`config.mk`:
```
export PLATFORM = ihp-sg13g2
export DESIGN_NAME = chunk_mem_arbiter_flat
export DESIGN_NICKNAME = d
export VERILOG_FILES = /design/src/rtl/chunk_mem_arbiter_pkg.sv /design/src/rtl/chunk_mem_arbiter_if.sv /design/src/rtl/chunk_mem_arb_tag_fifo.sv /design/src/rtl/chunk_mem_arbiter.sv /design/src/flat_wrapper.sv
export SDC_FILE = /design/constraint.sdc
export NUM_CORES = 1
export LEC_CHECK = 0
export BUFFER_PORTS_ARGS = -buffer_cell sg13g2_buf_2
export CELL_PAD_IN_SITES_DETAIL_PLACEMENT = 0
export CELL_PAD_IN_SITES_GLOBAL_PLACEMENT = 1
export CORE_MARGIN = 17
export CORE_UTILIZATION = 30
export CTS_CLUSTER_DIAMETER = 80
export DETAILED_ROUTE_END_ITERATION = 6
export PLACE_DENSITY_LB_ADDON = 0.1
export REMOVE_ABC_BUFFERS = 1
export SETUP_SLACK_MARGIN = 0.1
export SLEW_MARGIN = 20
export SYNTH_ARGS = -nofsm -noshare
export SYNTH_HDL_FRONTEND = slang
export SYNTH_SLANG_ARGS = --single-unit
```
`constraint.sdc`:
```
create_clock -name clk -period 1.57 [get_ports clk]
set_clock_uncertainty 0.1 [all_clocks]
set_input_delay 0.0785 -clock clk [delete_from_list [all_inputs] [get_ports clk]]
set_output_delay 0.0785 -clock clk [all_outputs]
set_load 0.005 [all_outputs]
```
`src/rtl/chunk_mem_arbiter_pkg.sv`:
```
// Shared constants and types for the chunk memory read arbiter.
// The optional burst lock is enabled with CHUNK_MEM_ARB_BURST_LOCK_EN.
package chunk_mem_arbiter_pkg;

    localparam int MEM_WORD_BYTES          = 4;
    localparam int BYTES_IN_CHUNK          = 64;
    localparam int WORDS_IN_CHUNK          = BYTES_IN_CHUNK / MEM_WORD_BYTES;
    localparam int MEM_ARB_MAX_OUTSTANDING = 8;
    localparam int MEM_ADDR_W              = 32;
    localparam int MEM_DATA_W              = 32;

    typedef enum logic [0:0] {
        LOCK_IDLE = 1'b0,
        LOCK_HELD = 1'b1
    } lock_state_e;

endpackage

```
`src/rtl/chunk_mem_arbiter_if.sv`:
```
// Requester-side and memory-side handshake bundle of the chunk memory arbiter.
// slave is the arbiter view, master is the view of whatever drives the arbiter.
interface chunk_mem_arbiter_if
    import chunk_mem_arbiter_pkg::*;
#(
    parameter int NUM_REQ = 4
);
    logic [NUM_REQ-1:0]                 req_addr_vld;
    logic [NUM_REQ-1:0][MEM_ADDR_W-1:0] req_addr;
    logic [NUM_REQ-1:0]                 req_addr_rdy;
    logic [NUM_REQ-1:0]                 req_data_vld;
    logic [MEM_DATA_W-1:0]              req_data;
    logic                               mem_addr_vld;
    logic [MEM_ADDR_W-1:0]              mem_addr;
    logic                               mem_addr_rdy;
    logic                               mem_data_vld;
    logic [MEM_DATA_W-1:0]              mem_data;
    logic                               busy;
    logic                               err_orphan;

    modport slave (
        input  req_addr_vld, req_addr, mem_addr_rdy, mem_data_vld, mem_data,
        output req_addr_rdy, req_data_vld, req_data, mem_addr_vld, mem_addr,
               busy, err_orphan
    );

    modport master (
        output req_addr_vld, req_addr, mem_addr_rdy, mem_data_vld, mem_data,
        input  req_addr_rdy, req_data_vld, req_data, mem_addr_vld, mem_addr,
               busy, err_orphan
    );
endinterface

```
`src/rtl/chunk_mem_arb_tag_fifo.sv`:
```
// In-order FIFO of requester tags for reads that are issued but not yet returned.
// Push while full and pop while empty are ignored.
module chunk_mem_arb_tag_fifo #(
    parameter int WIDTH = 2,
    parameter int DEPTH = 8
) (
    input  logic                       clk,
    input  logic                       rst,
    input  logic                       push,
    input  logic [WIDTH-1:0]           push_data,
    input  logic                       pop,
    output logic [WIDTH-1:0]           head,
    output logic                       empty,
    output logic                       full,
    output logic [$clog2(DEPTH):0]     count
);
    localparam int PTR_W = $clog2(DEPTH);
    localparam int CNT_W = PTR_W + 1;

    logic [WIDTH-1:0] mem_r [DEPTH];
    logic [PTR_W-1:0] wr_ptr_r;
    logic [PTR_W-1:0] rd_ptr_r;
    logic [CNT_W-1:0] count_r;
    logic             push_ok_s;
    logic             pop_ok_s;

    assign empty     = (count_r == {CNT_W{1'b0}});
    assign full      = (count_r == CNT_W'(DEPTH));
    assign count     = count_r;
    assign head      = mem_r[rd_ptr_r];
    assign push_ok_s = push & ~full;
    assign pop_ok_s  = pop & ~empty;

    // tag storage; contents are only meaningful below count
    always_ff @(posedge clk) begin
        if (push_ok_s) begin
            mem_r[wr_ptr_r] <= push_data;
        end
    end

    // pointers and occupancy; DEPTH is a power of two so pointers wrap naturally
    always_ff @(posedge clk or negedge rst) begin
        if (!rst) begin
            wr_ptr_r <= {PTR_W{1'b0}};
            rd_ptr_r <= {PTR_W{1'b0}};
            count_r  <= {CNT_W{1'b0}};
        end else begin
            if (push_ok_s) begin
                wr_ptr_r <= wr_ptr_r + PTR_W'(1);
            end
            if (pop_ok_s) begin
                rd_ptr_r <= rd_ptr_r + PTR_W'(1);
            end
            case ({push_ok_s, pop_ok_s})
                2'b10:   count_r <= count_r + CNT_W'(1);
                2'b01:   count_r <= count_r - CNT_W'(1);
                default: count_r <= count_r;
            endcase
        end
    end
endmodule

```
`src/rtl/chunk_mem_arbiter.sv`:
```
// Round-robin arbiter sharing one memory read port among NUM_REQ chunk-fill engines.
// Define CHUNK_MEM_ARB_BURST_LOCK_EN to keep the grant on one requester for a whole chunk.
module chunk_mem_arbiter
    import chunk_mem_arbiter_pkg::*;
#(
    parameter int NUM_REQ         = 4,
    parameter int MAX_OUTSTANDING = MEM_ARB_MAX_OUTSTANDING
) (
    input  logic                clk,
    input  logic                rst,
    chunk_mem_arbiter_if.slave  bus
);
    localparam int IDX_W = $clog2(NUM_REQ);
    localparam int CNT_W = $clog2(MAX_OUTSTANDING) + 1;

    logic [IDX_W-1:0]   rr_ptr_r;
    logic [IDX_W-1:0]   rr_ptr_nxt_s;
    logic [NUM_REQ-1:0] eligible_s;
    logic [IDX_W-1:0]   start_s;
    logic [IDX_W:0]     pick_s;
    logic [IDX_W-1:0]   win_s;
    logic               can_issue_s;
    logic               accept_s;
    logic               pop_s;
    logic               orphan_s;
    logic [IDX_W-1:0]   head_s;
    logic               empty_s;
    logic               full_s;
    logic [CNT_W-1:0]   count_s;
    logic [CNT_W-1:0]   count_nxt_s;
    logic               busy_r;
    logic               err_orphan_r;

    function automatic logic [IDX_W-1:0] idx_inc(input logic [IDX_W-1:0] idx);
        logic [IDX_W-1:0] res;
        if (int'(idx) == NUM_REQ - 1) begin
            res = {IDX_W{1'b0}};
        end else begin
            res = idx + IDX_W'(1);
        end
        return res;
    endfunction

    // {found, index} of the first set bit at or after ptr, wrapping
    function automatic logic [IDX_W:0] rr_pick(input logic [NUM_REQ-1:0] vld,
                                               input logic [IDX_W-1:0]   ptr);
        logic [IDX_W:0] res;
        int             j;
        res = {(IDX_W+1){1'b0}};
        for (int i = NUM_REQ - 1; i >= 0; i--) begin
            j = int'(ptr) + i;
            if (j >= NUM_REQ) begin
                j = j - NUM_REQ;
            end
            if (vld[j]) begin
                res = {1'b1, IDX_W'(j)};
            end
        end
        return res;
    endfunction

    assign pick_s      = rr_pick(eligible_s, start_s);
    assign win_s       = pick_s[IDX_W-1:0];
    assign can_issue_s = (count_s < CNT_W'(MAX_OUTSTANDING));
    // rst gating keeps every strobe low for the whole reset assertion
    assign bus.mem_addr_vld = rst & pick_s[IDX_W] & can_issue_s;
    assign bus.mem_addr     = bus.req_addr[win_s];
    assign accept_s         = bus.mem_addr_vld & bus.mem_addr_rdy;
    assign bus.req_addr_rdy = {{(NUM_REQ-1){1'b0}}, accept_s} << win_s;
    assign pop_s            = rst & bus.mem_data_vld & ~empty_s;
    assign orphan_s         = rst & bus.mem_data_vld & empty_s;
    assign bus.req_data_vld = {{(NUM_REQ-1){1'b0}}, pop_s} << head_s;
    assign bus.req_data     = bus.mem_data;
    assign count_nxt_s      = count_s + CNT_W'(accept_s) - CNT_W'(pop_s);
    assign bus.busy         = busy_r;
    assign bus.err_orphan   = err_orphan_r;

    chunk_mem_arb_tag_fifo #(
        .WIDTH (IDX_W),
        .DEPTH (MAX_OUTSTANDING)
    ) u_tag_fifo (
        .clk       (clk),
        .rst       (rst),
        .push      (accept_s),
        .push_data (win_s),
        .pop       (pop_s),
        .head      (head_s),
        .empty     (empty_s),
        .full      (full_s),
        .count     (count_s)
    );

`ifdef CHUNK_MEM_ARB_BURST_LOCK_EN
    lock_state_e      lock_state_r;
    lock_state_e      lock_state_nxt_s;
    logic [IDX_W-1:0] lock_idx_r;
    logic [IDX_W-1:0] lock_idx_nxt_s;
    logic [3:0]       beat_r;
    logic [3:0]       beat_nxt_s;

    // lock FSM: a dropped lock owner releases in the same cycle so the next requester is not delayed
    always_comb begin
        lock_state_nxt_s = lock_state_r;
        lock_idx_nxt_s   = lock_idx_r;
        beat_nxt_s       = beat_r;
        rr_ptr_nxt_s     = rr_ptr_r;
        eligible_s       = bus.req_addr_vld;
        start_s          = rr_ptr_r;
        case (lock_state_r)
            LOCK_IDLE: begin
                if (accept_s) begin
                    lock_state_nxt_s = LOCK_HELD;
                    lock_idx_nxt_s   = win_s;
                    beat_nxt_s       = 4'd1;
                end else begin
                    lock_state_nxt_s = LOCK_IDLE;
                end
            end
            LOCK_HELD: begin
                if (!bus.req_addr_vld[lock_idx_r]) begin
                    start_s      = idx_inc(lock_idx_r);
                    rr_ptr_nxt_s = idx_inc(lock_idx_r);
                    if (accept_s) begin
                        lock_idx_nxt_s = win_s;
                        beat_nxt_s     = 4'd1;
                    end else begin
                        lock_state_nxt_s = LOCK_IDLE;
                        beat_nxt_s       = 4'd0;
                    end
                end else begin
                    eligible_s = {{(NUM_REQ-1){1'b0}}, 1'b1} << lock_idx_r;
                    if (accept_s && (beat_r == 4'(WORDS_IN_CHUNK - 1))) begin
                        lock_state_nxt_s = LOCK_IDLE;
                        beat_nxt_s       = 4'd0;
                        rr_ptr_nxt_s     = idx_inc(lock_idx_r);
                    end else if (accept_s) begin
                        beat_nxt_s = beat_r + 4'd1;
                    end else begin
                        beat_nxt_s = beat_r;
                    end
                end
            end
            default: begin
                lock_state_nxt_s = LOCK_IDLE;
                beat_nxt_s       = 4'd0;
            end
        endcase
    end

    // lock state registers
    always_ff @(posedge clk or negedge rst) begin
        if (!rst) begin
            lock_state_r <= LOCK_IDLE;
            lock_idx_r   <= {IDX_W{1'b0}};
            beat_r       <= 4'd0;
        end else begin
            lock_state_r <= lock_state_nxt_s;
            lock_idx_r   <= lock_idx_nxt_s;
            beat_r       <= beat_nxt_s;
        end
    end
`else
    // per-beat round robin: the pointer moves past each accepted winner
    always_comb begin
        eligible_s = bus.req_addr_vld;
        start_s    = rr_ptr_r;
        if (accept_s) begin
            rr_ptr_nxt_s = idx_inc(win_s);
        end else begin
            rr_ptr_nxt_s = rr_ptr_r;
        end
    end
`endif

    // round-robin pointer, busy flag and sticky orphan flag
    always_ff @(posedge clk or negedge rst) begin
        if (!rst) begin
            rr_ptr_r     <= {IDX_W{1'b0}};
            busy_r       <= 1'b0;
            err_orphan_r <= 1'b0;
        end else begin
            rr_ptr_r     <= rr_ptr_nxt_s;
            busy_r       <= (count_nxt_s != {CNT_W{1'b0}});
            err_orphan_r <= err_orphan_r | orphan_s;
        end
    end
endmodule

```
`src/flat_wrapper.sv`:
```
// flat-port wrapper written by rule: the top's interface ports become plain ports
module chunk_mem_arbiter_flat import chunk_mem_arbiter_pkg::*;
#(
    parameter int NUM_REQ         = 4,
    parameter int MAX_OUTSTANDING = MEM_ARB_MAX_OUTSTANDING
)
  (clk, rst, bus_req_addr_vld, bus_req_addr, bus_mem_addr_rdy, bus_mem_data_vld, bus_mem_data, bus_req_addr_rdy, bus_req_data_vld, bus_req_data, bus_mem_addr_vld, bus_mem_addr, bus_busy, bus_err_orphan);
  chunk_mem_arbiter_if #(.NUM_REQ(NUM_REQ)) bus_i ();
  input  logic clk;
  input  logic rst;
  input wire logic [$bits(bus_i.req_addr_vld)-1:0] bus_req_addr_vld;
  input wire logic [$bits(bus_i.req_addr)-1:0] bus_req_addr;
  input wire logic [$bits(bus_i.mem_addr_rdy)-1:0] bus_mem_addr_rdy;
  input wire logic [$bits(bus_i.mem_data_vld)-1:0] bus_mem_data_vld;
  input wire logic [$bits(bus_i.mem_data)-1:0] bus_mem_data;
  output wire logic [$bits(bus_i.req_addr_rdy)-1:0] bus_req_addr_rdy;
  output wire logic [$bits(bus_i.req_data_vld)-1:0] bus_req_data_vld;
  output wire logic [$bits(bus_i.req_data)-1:0] bus_req_data;
  output wire logic [$bits(bus_i.mem_addr_vld)-1:0] bus_mem_addr_vld;
  output wire logic [$bits(bus_i.mem_addr)-1:0] bus_mem_addr;
  output wire logic [$bits(bus_i.busy)-1:0] bus_busy;
  output wire logic [$bits(bus_i.err_orphan)-1:0] bus_err_orphan;
  assign bus_i.req_addr_vld = bus_req_addr_vld;
  assign bus_i.req_addr = bus_req_addr;
  assign bus_i.mem_addr_rdy = bus_mem_addr_rdy;
  assign bus_i.mem_data_vld = bus_mem_data_vld;
  assign bus_i.mem_data = bus_mem_data;
  assign bus_req_addr_rdy = bus_i.req_addr_rdy;
  assign bus_req_data_vld = bus_i.req_data_vld;
  assign bus_req_data = bus_i.req_data;
  assign bus_mem_addr_vld = bus_i.mem_addr_vld;
  assign bus_mem_addr = bus_i.mem_addr;
  assign bus_busy = bus_i.busy;
  assign bus_err_orphan = bus_i.err_orphan;
  chunk_mem_arbiter #(.NUM_REQ(NUM_REQ), .MAX_OUTSTANDING(MAX_OUTSTANDING)) u_core (.clk(clk), .rst(rst), .bus(bus_i));
endmodule
```
* Word-level counts from Yosys, hierarchy flattened
Memory sizes are Yosys's and may differ from the RTL's.
Index checks and enable logic that the tools add are counted.
** Word-level totals
- Bits in registers :: 14
- RAM bits :: 16
- Output and inout bits :: 75
- Logic and storage cells :: 77
- Memories :: 1
** Memory list
- u_core.u_tag_fifo.mem_r :: depth 8, width 2, rd ports 1, clocked after Yosys merged registers in 0, wr ports 1, RTL line chunk_mem_arb_tag_fifo.sv:20 : logic [WIDTH-1:0] mem_r [DEPTH];
** Cells by class
- $add $sub $neg :: 14
- Order comparisons :: 10
- Equality and inequality tests :: 4
- Shift-type cells :: 2
- Mux-type cells :: 26
- Bitwise operators :: 11
- Reduce and logical (&&, ||, !) cells :: 3
** Operator list (number)
- $mux 32 :: 5
- $lt 32x4->1 const B :: 4
- $ge 32x4->1 const B :: 3
- $sub 32x4->32 const B :: 3
- $bmux 32 s2 :: 1
- $mux 3 :: 4
- $mux 1 :: 10
- $and 1x1->1 :: 8
- $bmux 1 s2 :: 4
- $pmux 4 s2 :: 1
- $shl 1x2->4 :: 2
- $add 2x2->3 const B :: 2
- $add 3x1->3 const B :: 2
- $add 4x1->4 :: 1
- $add 4x1->4 const B :: 1
- $eq 2x1->1 const B :: 2
- $eq 4x4->1 const B :: 1
- $logic_not 4->1 :: 1
- $lt 4x4->1 const B :: 1
- $reduce_bool 4->1 :: 1
- $sub 2x3->4 const B :: 1
- $sub 4x1->4 :: 1
- $sub 4x1->4 const B :: 1
- $add 2x1->3 const B :: 1
- other kinds (8) :: 9

* Longest topological paths before layout
Gate-level depths: netlist of the first run.
- Word-level depth :: 16
- Mapped depth :: 7
- Depth with buffers taken out :: 5

* Cells and area by module
From an unflattened synthesis of the first run, not the netlist that was laid out.
** Unflattened totals
- Cells, all modules :: 220
- Area total of the unflattened synthesis :: 4519.7 µm²
** By module, submodules not included
- chunk_mem_arb_tag_fifo :: times used 1, cells each 101, area an instance 2295.2 µm², seq. area each 1273.7 µm²
- chunk_mem_arbiter :: times used 1, cells each 119, area an instance 2224.5 µm², seq. area each 196.0 µm²

* Worst setup path before layout of the first run
No wires, ideal clock.
- Path type :: register to register
- Start :: reg u_core.u_tag_fifo.count_r[3] (netlist: u_core.u_tag_fifo.count[3])
- End :: mem u_core.u_tag_fifo.mem_r[7][0]
- Library setup time :: 0.118 ns
- Data arrival time :: 0.905 ns
- Required time :: 1.352 ns
- Path slack :: 0.447 ns
- Cell stages (with the launch flop) :: 5
- Path through :: dfrbpq_1 > nor4_2 > buf_8 > nand4_1 > mux2_1
** Between the ends
- Word-level cells in the longest chain between the ends :: 6
- Elaborated cells between the ends (all ways) :: 8
- Classes of those cells :: order compare: 1; eq/ne: 1; mux: 2; bitwise: 4
** Ends and longest elaborated chain
- start, declared :: RTL line chunk_mem_arb_tag_fifo.sv:23 : logic [CNT_W-1:0] count_r;
- start signal, assigned :: RTL line chunk_mem_arb_tag_fifo.sv:46 : count_r <= {CNT_W{1'b0}};
- start signal, assigned :: RTL line chunk_mem_arb_tag_fifo.sv:55 : 2'b10: count_r <= count_r + CNT_W'(1);
- start signal, assigned :: RTL line chunk_mem_arb_tag_fifo.sv:56 : 2'b01: count_r <= count_r - CNT_W'(1);
- $lt 4x4->1 :: RTL line chunk_mem_arbiter.sv:64 : assign can_issue_s = (count_s < CNT_W'(MAX_OUTSTANDING));
- $and 1x1->1 :: RTL line chunk_mem_arbiter.sv:66 : assign bus.mem_addr_vld = rst & pick_s[IDX_W] & can_issue_s;
- $and 1x1->1 :: RTL line chunk_mem_arbiter.sv:68 : assign accept_s = bus.mem_addr_vld & bus.mem_addr_rdy;
- $and 1x1->1 (*) :: RTL line chunk_mem_arb_tag_fifo.sv:31 : assign push_ok_s = push & ~full;
- $mux 1 (*) :: RTL line chunk_mem_arb_tag_fifo.sv:36 : if (push_ok_s) begin
- $mux 1 (not written as such) (*) :: RTL line chunk_mem_arb_tag_fifo.sv:37 : mem_r[wr_ptr_r] <= push_data;
- end, declared :: RTL line chunk_mem_arb_tag_fifo.sv:20
Every way passes the cells marked *; elsewhere a longest branch is shown, timed or not.

* Final worst setup path of the first run
- Start :: reg u_core.rr_ptr_r[0]
- End :: out bus_mem_addr[17]
** Between the ends
- Word-level cells in the longest chain between the ends :: 12
- Elaborated cells between the ends (all ways) :: 33
- Classes of those cells :: add/sub: 7; order compare: 4; mux: 22
** Ends and longest elaborated chain
- start, declared :: RTL line chunk_mem_arbiter.sv:16 : logic [IDX_W-1:0] rr_ptr_r;
- start signal, assigned :: RTL line chunk_mem_arbiter.sv:178 : rr_ptr_r <= {IDX_W{1'b0}};
- start signal, assigned :: RTL line chunk_mem_arbiter.sv:182 : rr_ptr_r <= rr_ptr_nxt_s;
- $add 2x2->3 :: RTL line chunk_mem_arbiter.sv:51 : j = int'(ptr) + i;
- $sub 32x4->32 or $ge 32x4->1 (tied branches) :: RTL line chunk_mem_arbiter.sv:53, chunk_mem_arbiter.sv:52
- $mux 32 :: RTL line chunk_mem_arbiter.sv:52 : if (j >= NUM_REQ) begin
- $bmux 1 s2 :: RTL line chunk_mem_arbiter.sv:55 : if (vld[j]) begin
- $mux 1 (not written as such) (2 in a row) :: RTL line chunk_mem_arbiter.sv:55
- $mux 3 (3 in a row) :: RTL line chunk_mem_arbiter.sv:55
- $mux 3 (*) :: RTL line chunk_mem_arbiter.sv:55
- $bmux 32 s2 (*) :: RTL line chunk_mem_arbiter.sv:67 : assign bus.mem_addr = bus.req_addr[win_s];
- $mux 32 (not written as such) (*) :: RTL line chunk_mem_arbiter.sv:67
- end, declared :: RTL line flat_wrapper.sv:20 : output wire logic [$bits(bus_i.mem_addr)-1:0] bus_mem_addr;
Every way passes the cells marked *; elsewhere a longest branch is shown, timed or not. The select of a mux whose other input is x is not followed.

==> results_tabular.tex, run 1 <==
\begin{tabular}{lr}
\hline
Metric & Value \\
\hline
\multicolumn{2}{l}{\textbf{Status}} \\
\quad Outcome & complete, no violations \\
\multicolumn{2}{l}{\textbf{Power and ir drop}} \\
\quad Combinational share of power & 52.9\% \\
\quad Clock power frac & 8.7\% \\
\quad Switching power as a share of total power & 26.98\% \\
\quad Power per unit of standard cell area & $\sim$710 nW/um\^{}2 \\
\quad Psw & approximately 1200 uW \\
\quad Share of total power in sequential cells & 38.4\% \\
\quad Worst-case vdd ir drop & about 11000 uV \\
\quad Internal power & 3328 uW \\
\quad Pleak & approximately 0.53 uW \\
\multicolumn{2}{l}{\textbf{STA}} \\
\quad Tightest hold margin & 0.05702 ns \\
\quad Final number of max-transition violations & 0 \\
\quad Final critical path time including I/O delays and setup & approximately 1.4 ns \\
\quad Worst slew margin relative to its limit & roughly nine tenths \\
\quad Worst-Margin Slew & 0.2388 ns \\
\quad Final hold violation count & 0 \\
\quad Count of final setup violators & 0 \\
\quad Setup repair after global routing missed its margin & yes \\
\quad Highest Clock Rate & between 0.7 and 0.8 GHz \\
\quad Final worst-path cycle share & 90.07\% \\
\quad Max-fanout violation count & 0 \\
\multicolumn{2}{l}{\textbf{Cells and area}} \\
\quad NumNets Final & 579 \\
\quad Number of diodes added for antenna fixing & 0 \\
\quad Final standard cell count with taps included and fillers excluded & between 400 and 500 \\
\quad Leading cell type in the layout, fill and taps excluded & buf\_2 \\
\quad Final design instance area without fill & 6399 um\^{}2 \\
\quad Core occupancy in the finished layout & 44.97\% \\
\quad Commonest non-fill, non-tap cells in the layout & buf\_2, mux4\_1, dfrbpq\_1 \\
\quad Signed area change from the synthesized netlist to the final layout & 43.55\% \\
\quad Count of fill cells added during filler insertion & a little under 900 \\
\quad Fraction of final layout cells sized beyond drive strength 1 & 53.04\% \\
\multicolumn{2}{l}{\textbf{Logic synthesis}} \\
\quad Register area share after synthesis & roughly a third \\
\quad Instance count of the mapped netlist & 216 \\
\quad Mean post-synth cell area & 20.64 um\^{}2 \\
\quad Yosys warnings & 1 \\
\quad Cell area after technology mapping & roughly 4500 um\^{}2 \\
\quad Top-area cell type share of the netlist area & around 33\% \\
\quad Count of state elements after synthesis & 30 \\
\quad Count of cell types in the netlist & 31 \\
\quad Area leader, netlist & dfrbpq\_1 \\
\quad Largest cells by area after synthesis & dfrbpq\_1, mux4\_1, mux2\_1 \\
\multicolumn{2}{l}{\textbf{Clocking}} \\
\quad Clk slew on worst S/H paths & about 0.040 ns \\
\quad Max H-tree Level & 3 \\
\quad Clock tree from TritonCTS & done \\
\quad Cell chosen for the clock root & buf\_4 \\
\quad Count of clock tree sinks & 30 \\
\quad Maximum number of buffers from clock root to sink & 2 \\
\quad Insertion delay of the later-clocked pin in the worst-skew pair & between 0.2 and 0.25 ns \\
\quad TritonCTS buffer count & 9 \\
\multicolumn{2}{l}{\textbf{Die}} \\
\quad Tap cell count & 0 \\
\quad Site Rows & 31 \\
\quad I/O pin cnt & 243 \\
\quad Starting Density & 31.33\% \\
\quad Core Footprint & about 14000 um\^{}2 \\
\quad Total Die Area & 24300 um\^{}2 \\
\quad Die extent in y & between 150 and 200 um \\
\quad Chip width & about 160 um \\
\multicolumn{2}{l}{\textbf{Placed design}} \\
\quad Placed Area & around 6000 um\^{}2 \\
\quad Placed Cells & 384 \\
\quad Number of I/O port buffers & between 150 and 200 \\
\quad Detailed Place HPWL & 12400 um \\
\quad Placer's final routability congestion estimate & 0.6557 \\
\multicolumn{2}{l}{\textbf{Detailed routing}} \\
\quad DRC & 0 \\
\quad Average via count per standard cell & 5.455 \\
\quad Final routed wire length divided by cell count & about 35 um \\
\quad DRT antenna net count & 0 \\
\quad Via Count & 2242 \\
\quad Pre-antenna DRT Iters & 4 \\
\quad Total detailed-routing wirelength & between 10000 and 15000 um \\
\quad Initial DRC count & between 90 and 100 \\
\multicolumn{2}{l}{\textbf{Setup path}} \\
\quad Crit Path Category & register to primary output \\
\quad Cell with the biggest individual delay on the critical path & mux4\_1 \\
\quad Arrival time of the worst setup path & 1.24 ns \\
\quad Endpoint kind of the worst setup timing path & primary output \\
\quad R2r setup slk & roughly 0.26 ns \\
\quad Max stage delay on crit path & 0.22 ns \\
\quad Critical path required time & approximately 1.4 ns \\
\quad Startpoint kind of the worst setup timing path & register \\
\quad Most repeated library cell on the critical path & buf\_8 \\
\quad CP max FO & 6 \\
\quad Chain of cells forming the critical path & inv\_2, a22oi\_1, a21o\_2, buf\_8, buf\_8, mux4\_1, buf\_2 \\
\multicolumn{2}{l}{\textbf{Global route}} \\
\quad First-pass GRT wire length & 20150 um \\
\quad Global Route Usage Sum & 7.963\% \\
\quad Initial antenna violation count & 0 \\
\quad Total overflow reported by the global router & 0 \\
\quad Via count of the first global-routing pass & 2655 \\
\quad Maximum number of pins on one net before global-route repair & 9 \\
\multicolumn{2}{l}{\textbf{Run}} \\
\quad Max-Cap Viols & 0 \\
\multicolumn{2}{l}{\textbf{Hold path}} \\
\quad Worst min-delay path category & input port to primary output \\
\hline
\end{tabular}
cell usage after synthesis:
cell type / count
mux2_1: 17
inv_4: 1
or4_1: 1
nand3b_1: 3
buf_8: 6
nand2b_1: 1
buf_4: 1
tiehi: 1
dfrbpq_1: 30
or2_1: 1
nor4_2: 3
a21o_1: 1
o21ai_1: 7
or3_1: 1
nor2_2: 1
nand3_1: 5
a221oi_1: 1
nand2_1: 9
nor4_1: 1
buf_2: 8
a21oi_1: 3
xor2_1: 1
nand4_1: 2
mux4_1: 36
inv_1: 9
nor2b_1: 2
a22oi_1: 1
nor3_1: 10
buf_1: 34
xnor2_1: 10
nor2_1: 9
layout make-up:
type                       instances  area, um^2  share of cell area [%]
multi-input combinational        126        2482                   38.79
timing repair buffer             218        2123                   33.17
sequential                        30        1475                   23.05
clock buffer                       9       130.6                   2.041
tie                               16       116.1                   1.815
inverter                          10       61.69                  0.9640
clock inverter                     2       10.89                  0.1701
critical path: cells and delay by family, from the launching register on:
family	cells	cell delay (ns)
buf+inv	4	0.30
compound gates	2	0.29
mux	1	0.22
flops	1	0.20
state kept, by name (all words and copies together) (netlist names):
register and cells:
u_core.rr_ptr_r 2, u_core.u_tag_fifo.mem_r 16, u_core.u_tag_fifo.count 4, u_core.bus.busy 1, u_core.u_tag_fifo.rd_ptr_r 3, u_core.bus.err_orphan 1, u_core.u_tag_fifo.wr_ptr_r 3
power by group through the flow:
stage / Clock (uW) / Combinational, uW / Sequential (uW)
4_1_cts: 406 / 2310 / 1750
6_report: 397 / 2410 / 1750
3_3_place_gp: 0 / 2230 / 1760
3_5_place_dp: 0 / 2240 / 1760
5_1_grt: 446 / 2590 / 1790
2_1_floorplan: 0 / 1630 / 1690
worst paths after layout:
check                      cells after the start                       start                       endpoint
setup / recovery                               7          u_core.rr_ptr_r[0]               bus_mem_addr[17]
hold / removal                                 0            bus_mem_data[28]               bus_req_data[28]
setup reg to reg                               6  u_core.u_tag_fifo.count[0]     u_core.u_tag_fifo.count[2]
hold reg to reg                                1       u_core.bus.err_orphan          u_core.bus.err_orphan
max in group asynchronous                      2                         rst     u_core.u_tag_fifo.count[3]
min in group asynchronous                      2                         rst  u_core.u_tag_fifo.rd_ptr_r[1]
stage by stage:
step           TNS, ns  total power (uW)  setup WS, ns
3_5_place_dp         0              3995        0.1791
4_1_cts              0              4466        0.1020
6_report             0              4558        0.1559
3_3_place_gp         0              3997        0.1917
5_1_grt              0              4829       0.04747
2_1_floorplan   -33.90              3327       -0.8354
kinds of logic after synthesis:
logic type,count (synthesis),synth area share [%]
mux,53,37.69
simple gates,49,10.70
flops,30,32.97
buf+inv,59,12.01
xor+xnor,11,3.582
compound gates,13,2.889
other cells,1,0.1628
repair_timing:
item,4_1_cts,5_1_grt
setup endpoints to repair,37,40
hold endpoints to repair,3,0
pin swaps,1,4
hold buffers,2,0
setup buffers,1,13
gates resized for setup,12,13
routing by layer:
| metal | track usage, % | vias up | routed length [um] | share of wire [%] |
|---|---|---|---|---|
| Metal1 | - | 1206 | - | - |
| Metal2 | 15.82 | 1006 | 6112 | 43 |
| Metal4 | 0 | 8 | 77 | 0.54 |
| Metal5 | 0.6357 | - | 355 | 2.5 |
| Metal3 | 15.27 | 22 | 7725 | 54 |
No activity file was read; power rests on OpenSTA's default activity.
==> inputs of run 2 (changes only) <==
Settings changed: CORE_MARGIN 17 to default.
==> results_tabular.tex, run 2 (same netlist as run 1, synthesis figures left out) <==
\begin{tabular}{lr}
\hline
Metric & Value \\
\hline
\multicolumn{2}{l}{\textbf{Cells and area}} \\
\quad Commonest non-fill, non-tap cells in the layout & buf\_2, mux4\_1, dfrbpq\_1 \\
\quad Core occupancy in the finished layout & 43.98\% (-0.99 points) \\
\quad Count of fill cells added during filler insertion & 882 (+1.6\%) \\
\quad Number of diodes added for antenna fixing & 0 (unchanged) \\
\quad NumNets Final & 567 (-2.1\%) \\
\quad Leading cell type in the layout, fill and taps excluded & buf\_2 \\
\quad Final standard cell count with taps included and fillers excluded & 399 (-2.9\%) \\
\quad Largest register by flop count & u\_core.u\_tag\_fifo.mem\_r \\
\quad Signed area change from the synthesized netlist to the final layout & 40.37\% \\
\quad Max reg flops & 16 (unchanged) \\
\quad Fraction of final layout cells sized beyond drive strength 1 & 53.63\% (+0.59 points) \\
\multicolumn{2}{l}{\textbf{Power and ir drop}} \\
\quad Worst-case vdd ir drop & 9063 uV (-17\%) \\
\quad Pleak & 0.5384 uW (+1.2\%) \\
\quad Power per unit of standard cell area & 712.5 nW/um\^{}2 (about the same) \\
\multicolumn{2}{l}{\textbf{Hold path}} \\
\quad Sink of the worst hold path & bus\_req\_data[18] \\
\quad Count of cells along the worst hold path & 0 (unchanged) \\
\quad Worst hold path startpoint & bus\_mem\_data[18] \\
\quad Worst min-delay path category & input port to primary output \\
\multicolumn{2}{l}{\textbf{Detailed routing}} \\
\quad DRC & 0 (unchanged) \\
\quad Pre-antenna DRT Iters & 4 (unchanged) \\
\quad Via Count & 2267 (+1.1\%) \\
\quad Final routed wire length divided by cell count & 36.03 um (+3.8\%) \\
\quad Initial DRC count & 66 (-32\%) \\
\quad Average via count per standard cell & 5.682 (+4.2\%) \\
\quad DRT antenna net count & 0 (unchanged) \\
\quad Total detailed-routing wirelength & 14370 um (+0.73\%) \\
\multicolumn{2}{l}{\textbf{Run}} \\
\quad Max-Cap Viols & 0 (unchanged) \\
\multicolumn{2}{l}{\textbf{Global route}} \\
\quad Via count of the first global-routing pass & 2651 (-0.15\%) \\
\quad Initial antenna violation count & 0 (unchanged) \\
\quad Global Route Usage Sum & 7.831\% (-0.13 points) \\
\quad First-pass GRT wire length & 20080 um (-0.32\%) \\
\quad Maximum number of pins on one net before global-route repair & 9 (unchanged) \\
\quad Total overflow reported by the global router & 0 (unchanged) \\
\multicolumn{2}{l}{\textbf{Die}} \\
\quad Die extent in y & 156.9 um (+0.64\%) \\
\quad Site Rows & 31 (unchanged) \\
\quad Chip width & 156.9 um (+0.64\%) \\
\quad Total Die Area & 24620 um\^{}2 (+1.3\%) \\
\quad I/O pin cnt & 243 (unchanged) \\
\quad Tap cell count & 0 (unchanged) \\
\quad Starting Density & 31.33\% (unchanged) \\
\quad Core Footprint & 14230 um\^{}2 (unchanged) \\
\multicolumn{2}{l}{\textbf{Setup path}} \\
\quad R2R Path End & u\_core.u\_tag\_fifo.count[1] \\
\quad CP max FO & 8 (+2) \\
\quad Worst flop-to-flop path startpoint & u\_core.u\_tag\_fifo.count[3] \\
\quad Max stage delay on crit path & 0.24 ns (+0.02 ns) \\
\quad R2r setup slk & 0.22 ns (-0.04 ns) \\
\quad Chain of cells forming the critical path & nor2b\_2, nor4\_2, a21o\_2, buf\_8, buf\_8, mux4\_1, buf\_2 \\
\quad Crit Path Category & register to primary output \\
\quad Endpoint kind of the worst setup timing path & primary output \\
\quad Most repeated library cell on the critical path & buf\_8 \\
\quad Critical path required time & 1.39 ns (about the same) \\
\quad Startpoint kind of the worst setup timing path & register \\
\quad Number of cell instances on the worst register-to-register path & 6 (unchanged) \\
\quad Arrival time of the worst setup path & 1.27 ns (+0.03 ns) \\
\quad Cell with the biggest individual delay on the critical path & mux4\_1 \\
\multicolumn{2}{l}{\textbf{Clocking}} \\
\quad TritonCTS buffer count & 9 (unchanged) \\
\quad Clock tree from TritonCTS & done \\
\quad Maximum number of buffers from clock root to sink & 2 (unchanged) \\
\quad Max H-tree Level & 3 (unchanged) \\
\quad Cell chosen for the clock root & buf\_4 \\
\quad Count of clock tree sinks & 30 (unchanged) \\
\quad Insertion delay of the later-clocked pin in the worst-skew pair & 0.22 ns (about the same) \\
\quad Clk slew on worst S/H paths & 0.04 ns (about the same) \\
\multicolumn{2}{l}{\textbf{STA}} \\
\quad Final number of max-transition violations & 0 (unchanged) \\
\quad Final critical path time including I/O delays and setup & 1.447 ns (+0.03249 ns) \\
\quad Final setup TNS & 0 ns (unchanged) \\
\quad Final worst-path cycle share & 92.14\% (+2.1 points) \\
\quad Worst-Margin Slew & 0.2507 ns (+0.01189 ns) \\
\quad Max-fanout violation count & 0 (unchanged) \\
\quad Final hold violation count & 0 (unchanged) \\
\quad Worst slew margin relative to its limit & 90.00\% (-0.47 points) \\
\quad Highest Clock Rate & 0.6913 GHz (-2.2\%) \\
\quad Tightest hold margin & 0.05702 ns (+0.0000005000 ns) \\
\quad Count of final setup violators & 0 (unchanged) \\
\quad Setup repair after global routing missed its margin & yes \\
\multicolumn{2}{l}{\textbf{Placed design}} \\
\quad Placed Cells & 384 (unchanged) \\
\quad Number of I/O port buffers & 178 (unchanged) \\
\quad Placer's final routability congestion estimate & 0.6506 (-0.78\%) \\
\quad Detailed Place HPWL & 12440 um (+0.33\%) \\
\multicolumn{2}{l}{\textbf{Status}} \\
\quad Outcome & complete, no violations \\
\hline
\end{tabular}
-- run 2: changes by cell type in the layout (fill, tap and decap cells not counted), sizes merged --
cell	delta
dlygate4sd3	-1
buf	-11
-- run 2: report_power, final --
part	internal [uW]	switching [uW]	total, uW
combinational	1520	806	2320
sequential	1520	216	1740
clock	213	182	395
-- run 2: how the worst max path moves through the flow --
| stage | from | end | slack [ns] |
|---|---|---|---|
| final | u_core.rr_ptr_r[0] | bus_mem_addr[15] | 0.12 |
| after global placement | bus_req_addr_vld[2] | bus_mem_addr[29] | 0.19 |
| after floorplan | u_core.rr_ptr_r[0] | bus_mem_addr[11] | -0.84 |
| after global routing | u_core.rr_ptr_r[0] | bus_mem_addr[26] | 0.03 |
| after detailed placement | bus_req_addr_vld[2] | bus_mem_addr[29] | 0.18 |
| after CTS | u_core.u_tag_fifo.count[0] | bus_req_data_vld[2] | 0.11 |
-- run 2: routing by layer --
layer,GRT usage (%),vias to the layer above,routed length (um)
Metal5,0.8499,-,423
Metal4,0,10,54
Metal3,15.34,22,7835
Metal2,14.86,1046,6061
Metal1,-,1189,-
-- run 2: critical path: cells and delay by family, from the launching register on --
family                 cells  cell delay [ns]
buffers and inverters      3             0.28
multiplexers               1             0.24
flip-flops                 1             0.20
AND/OR/NAND/NOR            2             0.20
AO/OA/AOI/OAI              1             0.13
-- run 2: per-stage QoR --
stage	total power [uW]	cell area, um^2	setup slack, ns
2_1_floorplan	3327	4091	-0.8354
3_3_place_gp	3971	5953	0.1891
3_5_place_dp	3977	5953	0.1814
4_1_cts	4442	6180	0.1103
5_1_grt	4722	6258	0.02583
6_report	4458	6258	0.1234
-- run 2: timing repair --
item	in CTS	in global routing
hold buffers	1	0
gates cloned	0	0
endpoints found under the setup margin	32	37
gates resized for setup	7	13
hold endpoints to repair	1	0
setup buffers	3	0
pin swaps	0	2
-- run 2: area by class of cell --
type | count | area, um^2 | area share [%]
clock buffers | 9 | 130.6 | 2.088
clock inverters | 2 | 10.89 | 0.1740
inverters | 10 | 59.88 | 0.9568
multi-input cells | 126 | 2482 | 39.66
flip-flops and latches | 30 | 1475 | 23.57
tie cells | 16 | 116.1 | 1.856
repair buffers | 206 | 1983 | 31.69
==> inputs of run 3 (changes only) <==
Settings changed: SYNTH_HIERARCHICAL from default to 1.
==> results_tabular.tex, run 3 <==
\begin{tabular}{lr}
\hline
Metric & Value \\
\hline
\multicolumn{2}{l}{\textbf{Detailed routing}} \\
\quad Average via count per standard cell & 5.734 (+0.91\%) \\
\quad Pre-antenna DRT Iters & 4 (unchanged) \\
\quad Post-route Metal2 wirelength & 6099 um (+0.63\%) \\
\quad DRC & 0 (unchanged) \\
\quad WL Metal4 & 144 um (+170\%) \\
\quad Via Count & 2368 (+4.5\%) \\
\quad Final routed wire length divided by cell count & 34.62 um (-3.9\%) \\
\quad DRT antenna net count & 0 (unchanged) \\
\quad Metal3 wirelength from detailed routing & 7861 um (+0.33\%) \\
\quad Total detailed-routing wirelength & 14300 um (-0.54\%) \\
\quad Initial DRC count & 77 (+17\%) \\
\multicolumn{2}{l}{\textbf{Setup path}} \\
\quad Endpoint kind of the worst setup timing path & primary output \\
\quad Kind of cell with the highest combined delay on the critical path & multiplexers \\
\quad Startpoint kind of the worst setup timing path & register \\
\quad Chain of cells forming the critical path & mux2\_1, a221oi\_1, buf\_8, buf\_1, mux4\_1, buf\_2 \\
\quad Max stage delay on crit path & 0.22 ns (-0.02 ns) \\
\quad Crit Path Category & register to primary output \\
\quad Critical path required time & 1.39 ns (about the same) \\
\quad Arrival time of the worst setup path & 1.34 ns (+0.07 ns) \\
\quad Cell with the biggest individual delay on the critical path & mux4\_1 \\
\quad CP max FO & 6 (-2) \\
\quad Number of buffer and inverter instances along the worst setup path & 3 (unchanged) \\
\multicolumn{2}{l}{\textbf{Clocking}} \\
\quad Count of clock tree sinks & 30 (unchanged) \\
\quad Clk slew on worst S/H paths & 0.03 ns (about the same) \\
\quad Insertion delay of the later-clocked pin in the worst-skew pair & 0.23 ns (about the same) \\
\quad Max H-tree Level & 3 (unchanged) \\
\quad Cell chosen for the clock root & buf\_4 \\
\quad TritonCTS buffer count & 9 (unchanged) \\
\quad Maximum number of buffers from clock root to sink & 2 (unchanged) \\
\quad Clock tree from TritonCTS & done \\
\multicolumn{2}{l}{\textbf{Cells and area}} \\
\quad Leading cell type in the layout, fill and taps excluded & buf\_2 \\
\quad Max reg flops & 16 (unchanged) \\
\quad Fraction of final layout cells sized beyond drive strength 1 & 49.88\% (-3.8 points) \\
\quad Commonest non-fill, non-tap cells in the layout & buf\_2, mux4\_1, dfrbpq\_1 \\
\quad Number of diodes added for antenna fixing & 0 (unchanged) \\
\quad NumNets Final & 581 (+2.5\%) \\
\quad Largest register by flop count & u\_core/u\_tag\_fifo/mem\_r \\
\quad Core occupancy in the finished layout & 43.31\% (-0.67 points) \\
\quad Final design instance area without fill & 6387 um\^{}2 (+2.1\%) \\
\quad Final standard cell count with taps included and fillers excluded & 413 (+3.5\%) \\
\quad Signed area change from the synthesized netlist to the final layout & 41.59\% \\
\multicolumn{2}{l}{\textbf{Global route}} \\
\quad Initial antenna violation count & 0 (unchanged) \\
\quad First-pass GRT wire length & 19850 um (-1.1\%) \\
\quad Metal2 usage & 13.87\% (-0.99 points) \\
\quad Global Route Usage Sum & 7.546\% (-0.28 points) \\
\quad Peak-usage layer in the global routing report & Metal3 \\
\quad Maximum number of pins on one net before global-route repair & 9 (unchanged) \\
\quad Global-route Metal3 utilization & 15.36\% (+0.027 points) \\
\quad Total overflow reported by the global router & 0 (unchanged) \\
\quad Via count of the first global-routing pass & 2783 (+5.0\%) \\
\quad Metal4 Usage GRT & 0.2023\% (+0.20 points) \\
\multicolumn{2}{l}{\textbf{STA}} \\
\quad Tightest hold margin & 0.05710 ns (+0.00007970 ns) \\
\quad Worst-Margin Slew & 0.2232 ns (-0.02752 ns) \\
\quad Setup repair after global routing missed its margin & yes \\
\quad Count of final setup violators & 0 (unchanged) \\
\quad Highest Clock Rate & 0.6600 GHz (-4.5\%) \\
\quad Worst slew margin relative to its limit & 91.10\% (+1.1 points) \\
\quad Final critical path time including I/O delays and setup & 1.515 ns (+0.06864 ns) \\
\quad Final hold violation count & 0 (unchanged) \\
\quad Final number of max-transition violations & 0 (unchanged) \\
\quad Max-fanout violation count & 0 (unchanged) \\
\quad Final worst-path cycle share & 96.51\% (+4.4 points) \\
\multicolumn{2}{l}{\textbf{Logic synthesis}} \\
\quad Cell area after technology mapping & 4511 um\^{}2 (+1.2\%) \\
\quad Mean post-synth cell area & 20.60 um\^{}2 (-0.21\%) \\
\quad Yosys warnings & 5 (+4) \\
\quad Instance count of the mapped netlist & 219 (+1.4\%) \\
\multicolumn{2}{l}{\textbf{Die}} \\
\quad Tap cell count & 0 (unchanged) \\
\quad Starting Density & 30.59\% (-0.74 points) \\
\quad Die extent in y & 157.6 um (+0.46\%) \\
\quad Site Rows & 32 (+3.2\%) \\
\quad Core Footprint & 14750 um\^{}2 (+3.6\%) \\
\quad I/O pin cnt & 243 (unchanged) \\
\quad Chip width & 157.6 um (+0.46\%) \\
\quad Total Die Area & 24840 um\^{}2 (+0.92\%) \\
\multicolumn{2}{l}{\textbf{Placed design}} \\
\quad Number of I/O port buffers & 178 (unchanged) \\
\quad Placer's final routability congestion estimate & 0.6214 (-4.5\%) \\
\quad Placed Area & 6035 um\^{}2 (+1.4\%) \\
\quad Placed Cells & 394 (+2.6\%) \\
\quad Detailed Place HPWL & 12240 um (-1.6\%) \\
\multicolumn{2}{l}{\textbf{Run}} \\
\quad Max-Cap Viols & 0 (unchanged) \\
\multicolumn{2}{l}{\textbf{Power and ir drop}} \\
\quad Worst-case vdd ir drop & 9247 uV (+2.0\%) \\
\quad Pleak & 0.5664 uW (+5.2\%) \\
\quad Overall power after layout & 4346 uW (-2.5\%) \\
\quad Power per unit of standard cell area & 680.5 nW/um\^{}2 (-4.5\%) \\
\multicolumn{2}{l}{\textbf{Status}} \\
\quad Outcome & complete, no violations \\
\multicolumn{2}{l}{\textbf{Hold path}} \\
\quad Worst min-delay path category & input port to primary output \\
\hline
\end{tabular}
run 3: final timing paths:
kind | cells after the start | from | endpoint | slack, ns
max in group asynchronous | 4 | rst | u_core/u_tag_fifo/wr_ptr_r[2] | 0.81
hold / removal | 0 | bus_mem_data[15] | bus_req_data[15] | 0.06
setup reg to reg | 6 | u_core/rr_ptr_r[1] | u_core/u_tag_fifo/mem_r[0][0] | 0.22
setup / recovery | 6 | u_core/rr_ptr_r[1] | bus_mem_addr[26] | 0.05
hold reg to reg | 1 | u_core/bus.err_orphan | u_core/bus.err_orphan | 0.19
min in group asynchronous | 2 | rst | u_core/u_tag_fifo/rd_ptr_r[1] | 0.07
run 3: layout make-up:
class                   count  area, um^2
tie cells                  16       116.1
fillers                   913        8361
clock buffers               9       130.6
clock inverters             2       10.89
multi-input cells         131        2520
inverters                  14       76.20
flip-flops and latches     30        1473
repair buffers            211        2059
run 3: metal layers:
layer   vias up  share of wire (%)
Metal1     1227                  -
Metal2     1081                 43
Metal3       44                 55
Metal4       16                1.0
Metal5        -                1.3
run 3: repair_timing:
item,4_1_cts,5_1_grt
endpoints found under the hold margin,1,0
setup buffers,3,4
endpoints found under the setup margin,34,53
resized for setup,11,3
hold buffers,1,0
pin swaps,1,2
run 3: report_power, final:
group / switching [uW] / internal (uW)
registers: 226 / 1530
clock network: 186 / 213
logic: 778 / 1420
run 3: stage by stage:
step                      setup TNS [ns]  setup slack, ns
after floorplan                  -133.79           -2.888
after global placement                 0           0.1380
after detailed placement               0           0.1287
after CTS                              0          0.02190
after global routing              -1.259         -0.05392
final                                  0          0.05479
